$ cat src/rtl/button_event_fsm.sv
// rtl/button_event_fsm.sv - classifies a debounced button level into press/release/short/long/double-click strobes
// Double-click detection is compiled in only when BUTTON_DOUBLE_CLICK_EN is defined.
module button_event_fsm #(
  parameter int unsigned LONG_TICKS = 1000,
  parameter int unsigned GAP_TICKS  = 300,
  parameter int unsigned CNT_W      = 24
) (
  input  logic       clk,
  input  logic       reset,
  input  logic       btn_in,
  output logic       press,
  output logic       released,
  output logic       short_press,
  output logic       long_press,
  output logic       double_click,
  output logic       held,
  output logic [7:0] press_cnt
);

  localparam logic [2:0] IDLE      = 3'd0;
  localparam logic [2:0] PRESSED   = 3'd1;
  localparam logic [2:0] LONG_HELD = 3'd2;
`ifdef BUTTON_DOUBLE_CLICK_EN
  localparam logic [2:0] WAIT_GAP  = 3'd3;
  localparam logic [2:0] SECOND    = 3'd4;
  localparam logic [CNT_W-1:0] GAP_LAST = CNT_W'(GAP_TICKS - 1);
`endif
  localparam logic [CNT_W-1:0] LONG_LAST = CNT_W'(LONG_TICKS - 1);

  if (LONG_TICKS < 2 || GAP_TICKS < 1) begin : g_param_check
    $error("button_event_fsm: LONG_TICKS must be >= 2 and GAP_TICKS >= 1");
  end

  logic [2:0]       state_q, state_d;
  logic [CNT_W-1:0] cnt_q, cnt_d;
  logic             btn_q, btn_d;
  logic             press_q, press_d;
  logic             release_q, release_d;
  logic             short_q, short_d;
  logic             long_q, long_d;
  logic             dbl_q, dbl_d;
  logic             held_q, held_d;
  logic [7:0]       press_cnt_q, press_cnt_d;
  logic             rise, fall;

  always_comb begin
    rise        = btn_in & ~btn_q;
    fall        = ~btn_in & btn_q;
    btn_d       = btn_in;
    state_d     = state_q;
    cnt_d       = cnt_q;
    press_d     = rise;
    release_d   = fall;
    short_d     = 1'b0;
    long_d      = 1'b0;
    dbl_d       = 1'b0;
    press_cnt_d = press_cnt_q + 8'(rise);

    // Edges are tested before timeouts so an edge wins on a coincident cycle.
    case (state_q)
      IDLE: begin
        if (rise) begin
          state_d = PRESSED;
          cnt_d   = '0;
        end
      end
      PRESSED: begin
        if (fall) begin
`ifdef BUTTON_DOUBLE_CLICK_EN
          state_d = WAIT_GAP;
          cnt_d   = '0;
`else
          state_d = IDLE;
          short_d = 1'b1;
`endif
        end else if (cnt_q == LONG_LAST) begin
          state_d = LONG_HELD;
          long_d  = 1'b1;
        end else begin
          cnt_d = cnt_q + CNT_W'(1);
        end
      end
      LONG_HELD: begin
        if (fall) state_d = IDLE;
      end
`ifdef BUTTON_DOUBLE_CLICK_EN
      WAIT_GAP: begin
        if (rise) begin
          state_d = SECOND;
          dbl_d   = 1'b1;
        end else if (cnt_q == GAP_LAST) begin
          state_d = IDLE;
          short_d = 1'b1;
        end else begin
          cnt_d = cnt_q + CNT_W'(1);
        end
      end
      SECOND: begin
        if (fall) state_d = IDLE;
      end
`endif
      default: state_d = IDLE;
    endcase

    held_d = (state_d == LONG_HELD);
  end

  always_ff @(posedge clk or posedge reset) begin
    if (reset) begin
      state_q     <= IDLE;
      cnt_q       <= '0;
      btn_q       <= 1'b0;
      press_q     <= 1'b0;
      release_q   <= 1'b0;
      short_q     <= 1'b0;
      long_q      <= 1'b0;
      dbl_q       <= 1'b0;
      held_q      <= 1'b0;
      press_cnt_q <= 8'd0;
    end else begin
      state_q     <= state_d;
      cnt_q       <= cnt_d;
      btn_q       <= btn_d;
      press_q     <= press_d;
      release_q   <= release_d;
      short_q     <= short_d;
      long_q      <= long_d;
      dbl_q       <= dbl_d;
      held_q      <= held_d;
      press_cnt_q <= press_cnt_d;
    end
  end

  assign press        = press_q;
  assign released     = release_q;
  assign short_press  = short_q;
  assign long_press   = long_q;
  assign double_click = dbl_q;
  assign held         = held_q;
  assign press_cnt    = press_cnt_q;

endmodule
$ cat config.mk
export PLATFORM = ihp-sg13g2
export DESIGN_NAME = button_event_fsm
export DESIGN_NICKNAME = d
export VERILOG_FILES = /design/src/rtl/button_event_fsm.sv
export SDC_FILE = /design/constraint.sdc
export NUM_CORES = 1
export LEC_CHECK = 0
export BUFFER_PORTS_ARGS = -buffer_cell sg13g2_buf_4
export CAP_MARGIN = 20
export CORE_UTILIZATION = 53
export DETAILED_ROUTE_END_ITERATION = 16
export PLACE_DENSITY = 0.77
export SLEW_MARGIN = 20
export SYNTH_ARGS = -nofsm -noshare
export SYNTH_HDL_FRONTEND = slang
export SYNTH_SLANG_ARGS = --single-unit
$ cat constraint.sdc
create_clock -name clk -period 1.51 [get_ports clk]
set_clock_uncertainty 0.2 [all_clocks]
set_input_delay 0.302 -clock clk [delete_from_list [all_inputs] [get_ports clk]]
set_output_delay 0.302 -clock clk [all_outputs]
set_load 0.02 [all_outputs]
$ cat ihp-sg13g2_excerpts/config.mk
# Excerpt of ihp-sg13g2/config.mk
# A value set with ?= is a default, which the design's own settings replace.
export DONT_USE_CELLS += \
sg13g2_lgcp_1 \
sg13g2_sighold \
sg13g2_slgcp_1 \
sg13g2_dfrbp_2
export IO_PLACER_V ?= Metal2
export IO_PLACER_H ?= Metal3
export MIN_ROUTING_LAYER    ?= Metal2
export MAX_ROUTING_LAYER    ?= Metal5
$ cat ihp-sg13g2_excerpts/tech.lef
# Excerpt of ihp-sg13g2/lef/sg13g2_tech.lef
LAYER Metal1
  TYPE ROUTING ;
  DIRECTION HORIZONTAL ;
  PITCH 0.42 ;
  WIDTH 0.16 ;
END Metal1
LAYER Metal2
  TYPE ROUTING ;
  DIRECTION VERTICAL ;
  PITCH 0.48 ;
  WIDTH 0.20 ;
END Metal2
LAYER Metal3
  TYPE ROUTING ;
  DIRECTION HORIZONTAL ;
  PITCH 0.42 ;
  WIDTH 0.20 ;
END Metal3
LAYER Metal4
  TYPE ROUTING ;
  DIRECTION VERTICAL ;
  PITCH 0.48 ;
  WIDTH 0.20 ;
END Metal4
LAYER Metal5
  TYPE ROUTING ;
  DIRECTION HORIZONTAL ;
  PITCH 0.42 ;
  WIDTH 0.20 ;
END Metal5
# Excerpt of ihp-sg13g2/lef/sg13g2_stdcell.lef
SITE CoreSite
  CLASS CORE ;
  SIZE 0.48 BY 3.78 ;
END CoreSite
$ cat ihp-sg13g2_excerpts/setRC.tcl
# Excerpt of ihp-sg13g2/setRC.tcl
# kohm/um and pF/um, for estimates until the routed wires are extracted.
set_layer_rc -layer Metal2 -resistance 2.53519E-03 -capacitance 1.69121E-04
set_layer_rc -layer Metal3 -resistance 1.54329E-03 -capacitance 1.82832E-04
set_layer_rc -layer Metal4 -resistance 6.31424E-04 -capacitance 1.66454E-04
set_layer_rc -layer Metal5 -resistance 6.84051E-04 -capacitance 8.57431E-05
set_wire_rc -signal -resistance 2.07259E-03 -capacitance 1.73072E-04
set_wire_rc -clock -resistance 2.48603E-03 -capacitance 1.44812E-04
$ cat ihp-sg13g2_excerpts/cells.lib
/* An excerpt, not the whole library; the values are those that the flow read. It holds, for a
   selection of cell families, the type with the most instances after synthesis (run 1). Some cells
   of the worst setup path after layout (run 1) are included. Some of that path's arcs have their
   delay table, in full. Other cells, attributes and tables are omitted. */
/* ihp-sg13g2/lib/sg13g2_stdcell_typ_1p20V_25C.lib */
library (sg13g2_stdcell_typ_1p20V_25C) {
  delay_model : table_lookup;
  capacitive_load_unit (1,pf);
  leakage_power_unit : "1pW";
  time_unit : "1ns";
  voltage_unit : "1V";
  nom_temperature : 25;
  nom_voltage : 1.2;
  operating_conditions (sg13g2_stdcell_typ_1p20V_25C) {
    process : 1;
    temperature : 25;
    voltage : 1.2;
  }
  lu_table_template (TIMING_DELAY_7x7ds1) {
    variable_1 : input_net_transition;
    variable_2 : total_output_net_capacitance;
  }
  cell (sg13g2_a21oi_1) {
    area : 9.072;
    cell_leakage_power : 114.477;
    pin (Y) {
      direction : "output";
      function : "!((A1*A2)+B1)";
    }
    pin (A1) {
      direction : "input";
      capacitance : 0.00301392;
    }
    pin (A2) {
      direction : "input";
      capacitance : 0.00304949;
    }
    pin (B1) {
      direction : "input";
      capacitance : 0.00287829;
    }
  }
  cell (sg13g2_buf_2) {
    area : 9.072;
    pin (X) {
      direction : "output";
      function : "A";
      timing () {
        related_pin : "A";
        timing_sense : positive_unate;
        timing_type : combinational;
        cell_rise (TIMING_DELAY_7x7ds1) {
          index_1 ("0.0186, 0.0966, 0.174, 0.3294, 0.6408, 1.263, 2.5074");
          index_2 ("0.001, 0.0468, 0.078, 0.1296, 0.216, 0.36, 0.6");
          values ( \
            "0.0560683, 0.126202, 0.169967, 0.241918, 0.362315, 0.562233, 0.895548", \
            "0.0935084, 0.164723, 0.20844, 0.280341, 0.400506, 0.601202, 0.934418", \
            "0.117733, 0.190429, 0.234213, 0.306203, 0.42641, 0.626761, 0.960431", \
            "0.152792, 0.229717, 0.272788, 0.344359, 0.46425, 0.664215, 0.997503", \
            "0.200937, 0.287749, 0.330368, 0.401223, 0.520785, 0.719891, 1.05289", \
            "0.26609, 0.368462, 0.411913, 0.48229, 0.601108, 0.800279, 1.13212", \
            "0.354724, 0.48041, 0.528316, 0.600564, 0.719995, 0.917843, 1.24889" \
          );
        }
      }
    }
    pin (A) {
      direction : "input";
      capacitance : 0.00261926;
    }
  }
  cell (sg13g2_dfrbpq_1) {
    area : 48.9888;
    cell_leakage_power : 510.516;
    pin (Q) {
      direction : "output";
      function : "IQ";
    }
    pin (CLK) {
      direction : "input";
      capacitance : 0.00276968;
    }
    pin (D) {
      direction : "input";
      capacitance : 0.00141962;
    }
    pin (RESET_B) {
      direction : "input";
      capacitance : 0.00508666;
    }
    ff (IQ,IQN) {
      clear : "RESET_B'";
      clocked_on : "CLK";
      next_state : "D";
    }
  }
  cell (sg13g2_inv_1) {
    area : 5.4432;
    cell_leakage_power : 63.0032;
    pin (Y) {
      direction : "output";
      function : "!(A)";
    }
    pin (A) {
      direction : "input";
      capacitance : 0.00286745;
    }
  }
  cell (sg13g2_nand3_1) {
    area : 9.072;
    cell_leakage_power : 87.1848;
    pin (Y) {
      direction : "output";
      function : "!(A*B*C)";
    }
    pin (A) {
      direction : "input";
      capacitance : 0.00287977;
    }
    pin (B) {
      direction : "input";
      capacitance : 0.00300949;
    }
    pin (C) {
      direction : "input";
      capacitance : 0.00297917;
    }
  }
  cell (sg13g2_o21ai_1) {
    area : 9.072;
    cell_leakage_power : 126.64;
    pin (Y) {
      direction : "output";
      function : "!((A1+A2)*B1)";
      timing () {
        related_pin : "A2";
        timing_sense : negative_unate;
        timing_type : combinational;
        cell_fall (TIMING_DELAY_7x7ds1) {
          index_1 ("0.0186, 0.0966, 0.174, 0.3294, 0.6408, 1.263, 2.5074");
          index_2 ("0.001, 0.0234, 0.039, 0.0648, 0.108, 0.18, 0.3");
          values ( \
            "0.0393224, 0.133673, 0.19786, 0.304057, 0.481726, 0.777599, 1.27088", \
            "0.0625656, 0.168741, 0.233757, 0.340186, 0.518086, 0.81456, 1.30742", \
            "0.0752713, 0.197652, 0.26575, 0.373535, 0.551716, 0.848064, 1.34173", \
            "0.0903018, 0.244209, 0.320506, 0.435625, 0.617644, 0.914489, 1.40805", \
            "0.105905, 0.314431, 0.408094, 0.540585, 0.739224, 1.04678, 1.54334", \
            "0.119384, 0.412472, 0.536391, 0.703169, 0.938571, 1.28172, 1.80436", \
            "0.127418, 0.532428, 0.707497, 0.935265, 1.23622, 1.65535, 2.25106" \
          );
        }
      }
    }
    pin (A1) {
      direction : "input";
      capacitance : 0.00337155;
    }
    pin (A2) {
      direction : "input";
      capacitance : 0.0033406;
    }
    pin (B1) {
      direction : "input";
      capacitance : 0.00320963;
    }
  }
}
The excerpt's cells in the synthesized netlist (run 1)

Cells by type:

| cell type        | count | total area (µm²) |
|---|---|---|
| dfrbpq_1         | 39    | 1,910.6 |
| nand3_1          | 21    | 190.5 |
| inv_1            | 14    | 76.2 |
| a21oi_1          | 11    | 99.8 |
| o21ai_1          | 10    | 90.7 |
| buf_2            | 4     | 36.3 |
| other types (26) | 128   | 1,407.7 |
| total            | 227   | 3,811.8 |

Worst setup path after layout (run 1), arc by arc

With extracted wires. A load is pins plus wire; the timer also models wire resistance, so a delay can differ from the table's value at that load.

Path kind: reg-to-reg
Clock arrival at the launching flip-flop: 0.2255 ns

Arcs:

| cell type | pins     | edges        | wire delay to the input (ns) | input transition (ns) | load capacitance (pF) | cell delay (ns) | output arrival (ns) |
|---|---|---|---|---|---|---|---|
| dfrbpq_2  | CLK to Q | rise to fall | 0.0000                       | 0.0429                | 0.0132                | 0.1950          | 0.4205 |
| nor4_1    | A to Y   | fall to rise | 0.0001                       | 0.0334                | 0.0133                | 0.2668          | 0.6874 |
| nand4_1   | A to Y   | rise to fall | 0.0002                       | 0.2708                | 0.0108                | 0.2147          | 0.9022 |
| o21ai_1   | A2 to Y  | fall to rise | 0.0002                       | 0.1806                | 0.0099                | 0.1811          | 1.0834 |
| buf_2     | A to X   | rise to rise | 0.0001                       | 0.1470                | 0.0314                | 0.1567          | 1.2402 |
| buf_1     | A to X   | rise to rise | 0.0008                       | 0.0759                | 0.0056                | 0.0877          | 1.3288 |
| o21ai_1   | A2 to Y  | rise to fall | 0.0001                       | 0.0339                | 0.0083                | 0.0756          | 1.4044 |
| o21ai_1   | A1 to Y  | fall to rise | 0.0000                       | 0.0697                | 0.0032                | 0.1010          | 1.5055 |

Arrival time: 1.5055 ns
Data required time: 1.4126 ns
Setup slack: -0.0929 ns

==> flow_results.xml, run 1 <==
<?xml version="1.0" encoding="UTF-8"?>
<metrics>
  <group name="setup_path">
    <metric name="crit_type" unit="">reg -&gt; reg</metric>
    <metric name="critPathTopFamily" unit="">simple AND/OR/NAND/NOR gates</metric>
    <metric name="cp_slowest_stage_delay" unit="ps">270</metric>
    <metric name="critPathMaxFanout" unit="">5</metric>
    <metric name="worst-endpoint-required" unit="ps">1410</metric>
    <metric name="slowest_stage" unit="">nor4_1</metric>
    <metric name="total_buffers_and_inverters_traversed_by_the_critical_path" unit="">2</metric>
    <metric name="startpoint_type" unit="">flip-flop</metric>
    <metric name="worst_path_arrival_time" unit="ps">1510</metric>
    <metric name="worstPathCellList" unit="">nor4_1 -&gt; nand4_1 -&gt; o21ai_1 -&gt; buf_2 -&gt; buf_1 -&gt; o21ai_1 -&gt; o21ai_1</metric>
    <metric name="setup.worst_path.end_class" unit="">flip-flop</metric>
    <metric name="critPathMostFrequentCell" unit="">o21ai_1</metric>
  </group>
  <group name="status">
    <metric name="outcome" unit="">finished, violations left</metric>
    <metric name="failing_checks" unit="">setup timing</metric>
  </group>
  <group name="cells_and_area">
    <metric name="finish.instance_area" unit="µm²">4810</metric>
    <metric name="instances_no_fill" unit="">311</metric>
    <metric name="n_fill_cell" unit="">318</metric>
    <metric name="final_cell_mix" unit="">buf_1, dfrbpq_1, buf_4</metric>
    <metric name="most_common_cell_after_layout_fill_and_taps_aside" unit="">buf_1</metric>
    <metric name="antennaDiodeCount" unit="">0</metric>
    <metric name="final_layout_size_suffix_gt1_share" unit="%">20.6</metric>
    <metric name="fin_nets" unit="">315</metric>
    <metric name="synthesis_to_layout_area_growth" unit="%">26.2</metric>
  </group>
  <group name="global_route">
    <metric name="grt_pass1_vias" unit="">1877</metric>
    <metric name="grt_first_pass_wirelength" unit="µm">11300</metric>
    <metric name="grt_overflow_total" unit="">0</metric>
    <metric name="grt_antenna_before_repair" unit="">0</metric>
    <metric name="grt_max_degree" unit="">9</metric>
    <metric name="grtUsageTotal" unit="%">7.03</metric>
  </group>
  <group name="logic_synthesis">
    <metric name="synthDistinctLibCells" unit="">32</metric>
    <metric name="ys_ff_latch" unit="">39</metric>
    <metric name="synth-simple-area-share" unit="%">27.1</metric>
    <metric name="synth-compound-area-share" unit="%">9.65</metric>
    <metric name="xor_xnor_share_of_the_synthesized_area" unit="%">3.81</metric>
    <metric name="largest_family_of_logic_cells_by_synthesized_area" unit="">simple AND/OR/NAND/NOR gates</metric>
    <metric name="synth.yosys.seq_area_share" unit="%">50.1</metric>
    <metric name="synth_nets" unit="">230</metric>
    <metric name="synthesis.instances" unit="">227</metric>
    <metric name="mappedNetlistArea" unit="µm²">3810</metric>
    <metric name="synthesis.yosys.warnings" unit="">1</metric>
    <metric name="muxShareOfSynthArea" unit="%">3.81</metric>
    <metric name="syn_avg_cell_area" unit="µm²">16.8</metric>
  </group>
  <group name="die">
    <metric name="tapCellCount" unit="">0</metric>
    <metric name="chipHeight" unit="µm">120</metric>
    <metric name="chipWidth" unit="µm">120</metric>
    <metric name="start_util" unit="%">54.3</metric>
    <metric name="fp.coreArea" unit="µm²">7030</metric>
    <metric name="floorplan.io_pins" unit="">17</metric>
    <metric name="area_of_the_die" unit="µm²">14400</metric>
    <metric name="placementRows" unit="">22</metric>
  </group>
  <group name="sta">
    <metric name="report.final.setup_viol" unit="">20</metric>
    <metric name="report.final.slew_viol_count" unit="">0</metric>
    <metric name="achievable-frequency" unit="MHz">624</metric>
    <metric name="post-route-period-util" unit="%">106</metric>
    <metric name="finalCriticalPeriod" unit="ps">1600</metric>
    <metric name="worst-slew-pin-transition" unit="ps">271</metric>
    <metric name="final_worst_path_setup_slack" unit="ps">-92.9</metric>
    <metric name="rsz0062_at_grt" unit="">yes</metric>
    <metric name="final.hold.worst_slack" unit="ps">85.2</metric>
    <metric name="number_of_max_fanout_violations_in_the_final_report" unit="">0</metric>
    <metric name="max-slew-margin-rel" unit="%">89.2</metric>
    <metric name="final_hold_viol_count" unit="">0</metric>
  </group>
  <group name="placed_design">
    <metric name="numPlacedInstances" unit="">289</metric>
    <metric name="placement.io_buffers" unit="">15</metric>
    <metric name="dp_hpwl" unit="µm">5180</metric>
    <metric name="placed_cell_area" unit="µm²">4390</metric>
    <metric name="gpl.final_weighted_congestion" unit="">0.451</metric>
  </group>
  <group name="routing">
    <metric name="via_density_per_instance" unit="">6.44</metric>
    <metric name="drt_iter0_markers" unit="">170</metric>
    <metric name="drt-wirelength-per-cell" unit="µm">22.9</metric>
    <metric name="remaining_drc_errors" unit="">0</metric>
    <metric name="num_vias" unit="">2003</metric>
    <metric name="ant_nets" unit="">0</metric>
    <metric name="wl" unit="µm">7120</metric>
    <metric name="drt-pass1-iter-count" unit="">4</metric>
  </group>
  <group name="clock_tree">
    <metric name="clk_transition_reported_paths" unit="ps">50</metric>
    <metric name="cts_tree" unit="">done</metric>
    <metric name="insertion_delay" unit="ps">230</metric>
    <metric name="h-tree-depth" unit="">3</metric>
    <metric name="cts_made_buffers" unit="">9</metric>
    <metric name="clockBufferDepth" unit="">2</metric>
    <metric name="cts.sinks" unit="">39</metric>
    <metric name="cts-root-buf" unit="">buf_4</metric>
  </group>
  <group name="power">
    <metric name="powerDensity" unit="nW/µm²">594</metric>
    <metric name="power.ir.vdd_worst" unit="µV">3260</metric>
    <metric name="leak_pwr" unit="nW">172</metric>
  </group>
  <group name="run">
    <metric name="max-cap-violations" unit="">0</metric>
  </group>
  <group name="min_path">
    <metric name="hold_path_class" unit="">reg -&gt; reg</metric>
  </group>
</metrics>
-- synth_stat cells (all sizes together) --
master / count / share of area, %
dfrbpq: 39 / 50
nand3: 21 / 5.0
nand2: 19 / 3.6
nand4: 16 / 4.6
inv: 14 / 2.0
a21oi: 12 / 3.0
buf: 12 / 3.3
nor2: 10 / 1.9
nor4: 10 / 3.1
o21ai: 10 / 2.4
a22oi: 8 / 2.3
mux2: 8 / 3.8
xnor2: 8 / 3.0
nand2b: 7 / 1.7
a21o: 6 / 2.0
nor3: 6 / 1.4
and4: 3 / 1.1
or3: 3 / 1.0
or4: 3 / 1.2
and2: 2 / 0.48
and3: 2 / 0.67
nor2b: 2 / 0.48
or2: 2 / 0.48
xor2: 2 / 0.76
nand3b: 1 / 0.33
tielo: 1 / 0.19
-- metrics by stage --
step	power [mW]	TNS, ps	worst slack, ps	util (%)
5_1_grt	2.99	-3290	-190	68.5
3_3_place_gp	2.33	0	12.2	62.5
2_1_floorplan	2.09	0	61.8	-
4_1_cts	2.80	0	0.429	65.0
3_5_place_dp	2.36	-193	-31.8	62.5
6_report	2.86	-1240	-92.9	68.5
-- logic make-up (layout without fill, tap and decap cells) --
kind of cell | after synthesis | count (layout)
buf+inv | 26 | 110
flops | 39 | 39
simple gates | 107 | 107
other cells | 1 | 1
compound gates | 36 | 36
mux | 8 | 8
xor+xnor | 10 | 10
-- worst paths after layout --
kind	slack [ps]	endpoint	depth (start not counted)	from
worst max-delay path	-90	cnt_q[18]	7	cnt_q[13]
worst min-delay path	90	press_cnt[7]	1	press_cnt[7]
worst max register to register	-90	cnt_q[18]	7	cnt_q[13]
worst min register to register	90	press_cnt[7]	1	press_cnt[7]
max in group asynchronous	610	cnt_q[4]	3	reset
min in group asynchronous	210	cnt_q[9]	2	reset
-- state kept, by name, summed over array words and instances, names as in the netlist --
signal	flops
held	1
btn_q	1
press_cnt	8
press	1
cnt_q	24
released	1
state_q	1
short_press	1
long_press	1
-- layout make-up --
| cell class | instances | area (µm²) | share of cell area [%] |
|---|---|---|---|
| Clock buffer | 9 | 131 | 2.72 |
| Multi-Input combinational cell | 161 | 1800 | 37.3 |
| Timing Repair Buffer | 86 | 876 | 18.2 |
| Tie cell | 1 | 7.26 | 0.151 |
| Sequential cell | 39 | 1920 | 39.9 |
| Inverter | 14 | 76.2 | 1.58 |
| Clock inverter | 1 | 5.44 | 0.113 |
-- routing by layer --
metal | up-vias | wire length [µm] | track usage, %
Metal4 | 0 | 408 | 0.0998
Metal5 | - | 0 | 0
Metal1 | 1020 | - | -
Metal2 | 898 | 3760 | 18.4
Metal3 | 85 | 2950 | 10.6
-- report_power, final --
group | switching, mW | total (mW) | internal, mW
clock network | 0.228 | 0.448 | 0.220
logic | 0.323 | 0.628 | 0.305
registers | 0.133 | 1.78 | 1.65
-- what timing repair did --
item	4_1_cts	5_1_grt
endpoints found under the setup margin	14	22
hold endpoints to repair	1	0
gates resized for setup	3	28
hold buffers	1	0
pin swaps	0	30
setup buffers	0	11
(Power assumes the default switching activity.)
==> inputs of run 2 (changes only) <==
==> constraint.sdc (replaced) <==
create_clock -name clk -period 1.51 [get_ports clk]
set_clock_uncertainty 0.2 [all_clocks]
set_input_delay 0.2265 -clock clk [delete_from_list [all_inputs] [get_ports clk]]
set_output_delay 0.2265 -clock clk [all_outputs]
set_load 0.02 [all_outputs]
==> flow_results.xml, run 2 (synthesis gave the netlist of run 1 again) <==
<?xml version="1.0" encoding="UTF-8"?>
<metrics>
  <group name="placed_design">
    <metric name="placement.io_buffers" unit="">15</metric>
    <metric name="placed_cell_area" unit="µm²">4390</metric>
    <metric name="dp_hpwl" unit="µm">5310</metric>
    <metric name="gpl.final_weighted_congestion" unit="">0.460</metric>
  </group>
  <group name="setup_path">
    <metric name="cp_slowest_stage_delay" unit="ps">210</metric>
    <metric name="slowest_stage" unit="">dfrbpq_1</metric>
    <metric name="cp-endpoint" unit="">cnt_q[3]</metric>
    <metric name="worst_path_arrival_time" unit="ps">1420</metric>
    <metric name="reg2reg_depth" unit="">8</metric>
    <metric name="total_buffers_and_inverters_traversed_by_the_critical_path" unit="">3</metric>
    <metric name="cp_startpoint" unit="">cnt_q[20]</metric>
    <metric name="worstPathCellList" unit="">nor4_2 -&gt; nand4_1 -&gt; o21ai_1 -&gt; buf_2 -&gt; buf_8 -&gt; buf_1 -&gt; a22oi_1 -&gt; o21ai_1</metric>
    <metric name="timing.reg2reg.setup_slack" unit="ps">-20</metric>
    <metric name="critPathTopFamily" unit="">simple AND/OR/NAND/NOR gates</metric>
    <metric name="worst-endpoint-required" unit="ps">1400</metric>
    <metric name="ff_to_ff_end" unit="">cnt_q[3]</metric>
    <metric name="cp.depth" unit="">8</metric>
    <metric name="setup.worst_path.end_class" unit="">flip-flop</metric>
    <metric name="r2r-start" unit="">cnt_q[20]</metric>
    <metric name="critPathMostFrequentCell" unit="">o21ai_1</metric>
    <metric name="startpoint_type" unit="">flip-flop</metric>
    <metric name="critPathMaxFanout" unit="">7</metric>
    <metric name="crit_type" unit="">reg -&gt; reg</metric>
  </group>
  <group name="cells_and_area">
    <metric name="multi_input_area" unit="µm²">1770</metric>
    <metric name="antennaDiodeCount" unit="">0</metric>
    <metric name="fin_nets" unit="">317</metric>
    <metric name="seqCellArea" unit="µm²">1910</metric>
    <metric name="regMostFlops" unit="">cnt_q</metric>
    <metric name="final_layout_size_suffix_gt1_share" unit="%">20.1</metric>
    <metric name="largest_register_ffs" unit="">24</metric>
    <metric name="n_fill_cell" unit="">333</metric>
    <metric name="synthesis_to_layout_area_growth" unit="%">26.1</metric>
    <metric name="finish.instance_area" unit="µm²">4810</metric>
    <metric name="final_cell_mix" unit="">buf_1, dfrbpq_1, buf_4</metric>
    <metric name="most_common_cell_after_layout_fill_and_taps_aside" unit="">buf_1</metric>
    <metric name="finish.utilization" unit="%">68.4</metric>
  </group>
  <group name="run">
    <metric name="max-cap-violations" unit="">0</metric>
  </group>
  <group name="clock_tree">
    <metric name="clockBufferDepth" unit="">2</metric>
    <metric name="insertion_delay" unit="ps">230</metric>
    <metric name="clk_transition_reported_paths" unit="ps">50</metric>
    <metric name="cts.sinks" unit="">39</metric>
    <metric name="cts-root-buf" unit="">buf_4</metric>
    <metric name="h-tree-depth" unit="">3</metric>
    <metric name="cts_tree" unit="">done</metric>
    <metric name="cts_made_buffers" unit="">9</metric>
  </group>
  <group name="routing">
    <metric name="drt_iter0_markers" unit="">179</metric>
    <metric name="via_density_per_instance" unit="">6.39</metric>
    <metric name="wl" unit="µm">7380</metric>
    <metric name="drt-pass1-iter-count" unit="">4</metric>
    <metric name="num_vias" unit="">2000</metric>
    <metric name="remaining_drc_errors" unit="">0</metric>
    <metric name="drt-wirelength-per-cell" unit="µm">23.6</metric>
    <metric name="ant_nets" unit="">0</metric>
  </group>
  <group name="power">
    <metric name="power.ir.vdd_worst" unit="µV">4580</metric>
    <metric name="leak_pwr" unit="nW">169</metric>
    <metric name="powerDensity" unit="nW/µm²">599</metric>
    <metric name="p_total" unit="mW">2.88</metric>
  </group>
  <group name="die">
    <metric name="chipHeight" unit="µm">120</metric>
    <metric name="tapCellCount" unit="">0</metric>
    <metric name="start_util" unit="%">54.3</metric>
    <metric name="area_of_the_die" unit="µm²">14400</metric>
    <metric name="floorplan.io_pins" unit="">17</metric>
    <metric name="fp.coreArea" unit="µm²">7030</metric>
    <metric name="chipWidth" unit="µm">120</metric>
    <metric name="placementRows" unit="">22</metric>
  </group>
  <group name="sta">
    <metric name="final_hold_viol_count" unit="">0</metric>
    <metric name="final_worst_path_setup_slack" unit="ps">-16.2</metric>
    <metric name="rsz0062_at_grt" unit="">yes</metric>
    <metric name="max-slew-margin-rel" unit="%">90.0</metric>
    <metric name="finalCriticalPeriod" unit="ps">1530</metric>
    <metric name="final.hold.worst_slack" unit="ps">50.4</metric>
    <metric name="report.final.slew_viol_count" unit="">0</metric>
    <metric name="report.final.setup_viol" unit="">1</metric>
    <metric name="achievable-frequency" unit="MHz">655</metric>
    <metric name="number_of_max_fanout_violations_in_the_final_report" unit="">0</metric>
    <metric name="post-route-period-util" unit="%">101</metric>
    <metric name="worst-slew-pin-transition" unit="ps">250</metric>
  </group>
  <group name="status">
    <metric name="failing_checks" unit="">setup timing</metric>
    <metric name="outcome" unit="">finished, violations left</metric>
  </group>
  <group name="global_route">
    <metric name="grtUsageTotal" unit="%">7.29</metric>
    <metric name="grt_overflow_total" unit="">0</metric>
    <metric name="grt_antenna_before_repair" unit="">0</metric>
    <metric name="grt_first_pass_wirelength" unit="µm">11700</metric>
    <metric name="grt_pass1_vias" unit="">1897</metric>
    <metric name="grt_max_degree" unit="">9</metric>
  </group>
  <group name="min_path">
    <metric name="hold_path_class" unit="">in -&gt; reg</metric>
  </group>
</metrics>
[run 2: worst min-delay path by stage]
stage            startpoint  cells after the start  slack [ps]            to
3_5_place_dp   press_cnt[7]                      1          80  press_cnt[7]
2_1_floorplan        btn_in                      0          60         btn_q
3_3_place_gp   press_cnt[7]                      1          80  press_cnt[7]
6_report             btn_in                      3          50   short_press
4_1_cts              btn_in                      3          30   short_press
5_1_grt              btn_in                      3          50   short_press
[run 2: final cells by class]
type	instances	share of cell area, %
clock buffer	9	2.72
inverter	14	1.59
tie	1	0.151
timing repair buffer	88	18.8
sequential	39	39.8
multi-input combinational	161	36.9
clock inverter	1	0.113
[run 2: stage by stage]
step | setup slack [ps] | TNS, ps | std cells
final | -16.2 | -16.2 | 313
after global routing | -91.7 | -562 | 313
after CTS | 8.70 | 0 | 305
after detailed placement | -79.6 | -544 | 290
after global placement | -42.8 | -224 | 290
after floorplan | 61.8 | 0 | 227
[run 2: worst reg2reg max path, stage by stage, from the launching register on]
cell,delay (ps)
dfrbpq_1,210
nor4_2,190
nand4_1,200
o21ai_1,150
buf_2,120
buf_8,90
buf_1,70
a22oi_1,70
o21ai_1,110
[run 2: report_power, final]
group,internal [mW],switching [mW]
registers,1.65,0.133
clock network,0.220,0.228
logic,0.320,0.329
[run 2: metal layers]
| metal | up-vias | GRT usage [%] | share of wire (%) | routed length, µm |
|---|---|---|---|---|
| Metal5 | - | 0 | 0 | 0 |
| Metal4 | 0 | 0 | 4.9 | 364 |
| Metal3 | 77 | 10.8 | 42 | 3120 |
| Metal2 | 899 | 19.5 | 53 | 3900 |
| Metal1 | 1024 | - | - | - |
[run 2: repair_timing]
item | in CTS | in global routing
endpoints found under the setup margin | 18 | 24
hold endpoints to repair | 1 | 0
pin swaps | 3 | 16
resized for setup | 2 | 27
setup buffers | 4 | 8
hold buffers | 1 | 0
==> inputs of run 3 (changes only) <==
--- a/config.mk
+++ b/config.mk
@@ -9,6 +9,7 @@
 export CAP_MARGIN = 20
 export CORE_UTILIZATION = 53
 export DETAILED_ROUTE_END_ITERATION = 16
+export MAX_ROUTING_LAYER = Metal4
 export PLACE_DENSITY = 0.77
 export SLEW_MARGIN = 20
 export SYNTH_ARGS = -nofsm -noshare
==> flow_results.xml, run 3 (synthesis gave the netlist of run 1 again) <==
<?xml version="1.0" encoding="UTF-8"?>
<metrics>
  <group name="setup_path">
    <metric name="slowest_stage" unit="">dfrbpq_1</metric>
    <metric name="startpoint_type" unit="">flip-flop</metric>
    <metric name="crit_type" unit="">reg -&gt; reg</metric>
    <metric name="worstPathCellList" unit="">nor4_2 -&gt; nand4_1 -&gt; o21ai_1 -&gt; buf_2 -&gt; buf_8 -&gt; buf_1 -&gt; a22oi_1 -&gt; o21ai_1</metric>
    <metric name="worst-endpoint-required" unit="ps">1400</metric>
    <metric name="worst_path_arrival_time" unit="ps">1400</metric>
    <metric name="reg2reg_depth" unit="">8</metric>
    <metric name="cp_slowest_stage_delay" unit="ps">210</metric>
    <metric name="critPathMostFrequentCell" unit="">o21ai_1</metric>
    <metric name="critPathMaxFanout" unit="">7</metric>
    <metric name="setup.worst_path.end_class" unit="">flip-flop</metric>
  </group>
  <group name="routing">
    <metric name="remaining_drc_errors" unit="">0</metric>
    <metric name="wl" unit="µm">7440</metric>
    <metric name="drt-wirelength-per-cell" unit="µm">23.7</metric>
    <metric name="via_density_per_instance" unit="">6.45</metric>
    <metric name="num_vias" unit="">2026</metric>
    <metric name="drt_iter0_markers" unit="">194</metric>
    <metric name="drt-pass1-iter-count" unit="">4</metric>
    <metric name="ant_nets" unit="">0</metric>
  </group>
  <group name="power">
    <metric name="cellInternalPower" unit="mW">2.19</metric>
    <metric name="switching_portion_of_total_power" unit="%">24.0</metric>
    <metric name="clock_network_fraction_of_design_power" unit="%">15.7</metric>
    <metric name="leak_pwr" unit="nW">170</metric>
    <metric name="p_comb_share" unit="%">22.3</metric>
    <metric name="power.sequential.fraction" unit="%">62.0</metric>
    <metric name="power.ir.vdd_worst" unit="µV">4580</metric>
    <metric name="switchingPower" unit="mW">0.689</metric>
    <metric name="powerDensity" unit="nW/µm²">600</metric>
    <metric name="p_total" unit="mW">2.88</metric>
  </group>
  <group name="die">
    <metric name="placementRows" unit="">22</metric>
    <metric name="tapCellCount" unit="">0</metric>
    <metric name="chipHeight" unit="µm">120</metric>
    <metric name="area_of_the_die" unit="µm²">14400</metric>
    <metric name="chipWidth" unit="µm">120</metric>
    <metric name="fp.coreArea" unit="µm²">7030</metric>
    <metric name="floorplan.io_pins" unit="">17</metric>
    <metric name="start_util" unit="%">54.3</metric>
  </group>
  <group name="cells_and_area">
    <metric name="fin_nets" unit="">318</metric>
    <metric name="regMostFlops" unit="">cnt_q</metric>
    <metric name="final_layout_size_suffix_gt1_share" unit="%">20.4</metric>
    <metric name="finish.utilization" unit="%">68.2</metric>
    <metric name="largest_register_ffs" unit="">24</metric>
    <metric name="final_cell_mix" unit="">buf_1, dfrbpq_1, buf_4</metric>
    <metric name="instances_no_fill" unit="">314</metric>
    <metric name="synthesis_to_layout_area_growth" unit="%">25.7</metric>
    <metric name="finish.instance_area" unit="µm²">4790</metric>
    <metric name="antennaDiodeCount" unit="">0</metric>
    <metric name="most_common_cell_after_layout_fill_and_taps_aside" unit="">buf_1</metric>
  </group>
  <group name="sta">
    <metric name="rsz0062_at_grt" unit="">yes</metric>
    <metric name="report.final.slew_viol_count" unit="">0</metric>
    <metric name="post-route-period-util" unit="%">99.8</metric>
    <metric name="achievable-frequency" unit="MHz">664</metric>
    <metric name="final.hold.worst_slack" unit="ps">44.9</metric>
    <metric name="number_of_max_fanout_violations_in_the_final_report" unit="">0</metric>
    <metric name="final_hold_viol_count" unit="">0</metric>
    <metric name="final.setup.tns" unit="ps">0</metric>
    <metric name="finalCriticalPeriod" unit="ps">1510</metric>
    <metric name="report.final.setup_viol" unit="">0</metric>
    <metric name="max-slew-margin-rel" unit="%">90.2</metric>
    <metric name="final_worst_path_setup_slack" unit="ps">2.98</metric>
    <metric name="worst-slew-pin-transition" unit="ps">247</metric>
  </group>
  <group name="run">
    <metric name="max-cap-violations" unit="">0</metric>
  </group>
  <group name="clock_tree">
    <metric name="clockBufferDepth" unit="">2</metric>
    <metric name="cts-root-buf" unit="">buf_4</metric>
    <metric name="clk_transition_reported_paths" unit="ps">50</metric>
    <metric name="cts.sinks" unit="">39</metric>
    <metric name="insertion_delay" unit="ps">230</metric>
    <metric name="cts_tree" unit="">done</metric>
    <metric name="cts_made_buffers" unit="">9</metric>
    <metric name="h-tree-depth" unit="">3</metric>
  </group>
  <group name="status">
    <metric name="outcome" unit="">completed</metric>
  </group>
  <group name="min_path">
    <metric name="whs_path_depth" unit="">3</metric>
    <metric name="hold_path_class" unit="">in -&gt; reg</metric>
  </group>
  <group name="global_route">
    <metric name="grt_pass1_vias" unit="">1908</metric>
    <metric name="grt_max_degree" unit="">9</metric>
    <metric name="grt_antenna_before_repair" unit="">0</metric>
    <metric name="grt_first_pass_wirelength" unit="µm">11700</metric>
    <metric name="grt_overflow_total" unit="">0</metric>
    <metric name="grtUsageTotal" unit="%">10.2</metric>
  </group>
  <group name="placed_design">
    <metric name="placement.io_buffers" unit="">15</metric>
    <metric name="numPlacedInstances" unit="">290</metric>
    <metric name="placed_cell_area" unit="µm²">4390</metric>
    <metric name="dpl_worst_slack" unit="ps">-79.6</metric>
    <metric name="dp_hpwl" unit="µm">5310</metric>
    <metric name="gpl.final_weighted_congestion" unit="">0.562</metric>
  </group>
</metrics>
run 3: changes by cell type in the layout (fill, tap and decap cells not counted), sizes merged:
cell,previous run,this run
buf,96,97
run 3: repair_timing:
item	4_1_cts	5_1_grt
setup buffers	4	9
setup endpoints to repair	18	24
hold endpoints to repair	1	0
hold buffers	1	0
resized for setup	2	26
pin swaps	3	15
run 3: final cells by class:
cell class / instances / area [µm²]
Inverter: 14 / 76.2
Timing Repair Buffer: 89 / 885
Fill cell: 333 / 2230
Clock buffer: 9 / 131
Clock inverter: 1 / 5.44
Sequential cell: 39 / 1910
Multi-Input combinational cell: 161 / 1770
Tie cell: 1 / 7.26
run 3: worst paths after layout:
path	startpoint	slack, ps	end
min in group asynchronous	reset	90	cnt_q[9]
setup / recovery	cnt_q[20]	3	cnt_q[3]
hold reg to reg	press_cnt[7]	90	press_cnt[7]
setup reg to reg	cnt_q[20]	3	cnt_q[3]
max in group asynchronous	reset	690	cnt_q[22]
hold / removal	btn_in	40	short_press
run 3: routing by layer:
metal,wire [µm],vias to the layer above,track usage (%)
Metal4,409,0,0
Metal5,0,-,-
Metal3,3110,88,10.7
Metal2,3920,912,19.6
Metal1,-,1026,-
run 3: power groups by stage:
stage	logic [mW]	clock network [mW]	registers [mW]
3_3_place_gp	0.547	0	1.78
2_1_floorplan	0.277	0	1.81
5_1_grt	0.698	0.503	1.81
4_1_cts	0.580	0.461	1.78
6_report	0.642	0.452	1.78
3_5_place_dp	0.565	0	1.79
run 3: critical path, delay by kind of cell, from the launching register on:
family / cells / cell delay (ps)
buffers and inverters: 3 / 270
AND/OR/NAND/NOR: 2 / 370
AO/OA/AOI/OAI: 3 / 330
flip-flops: 1 / 210
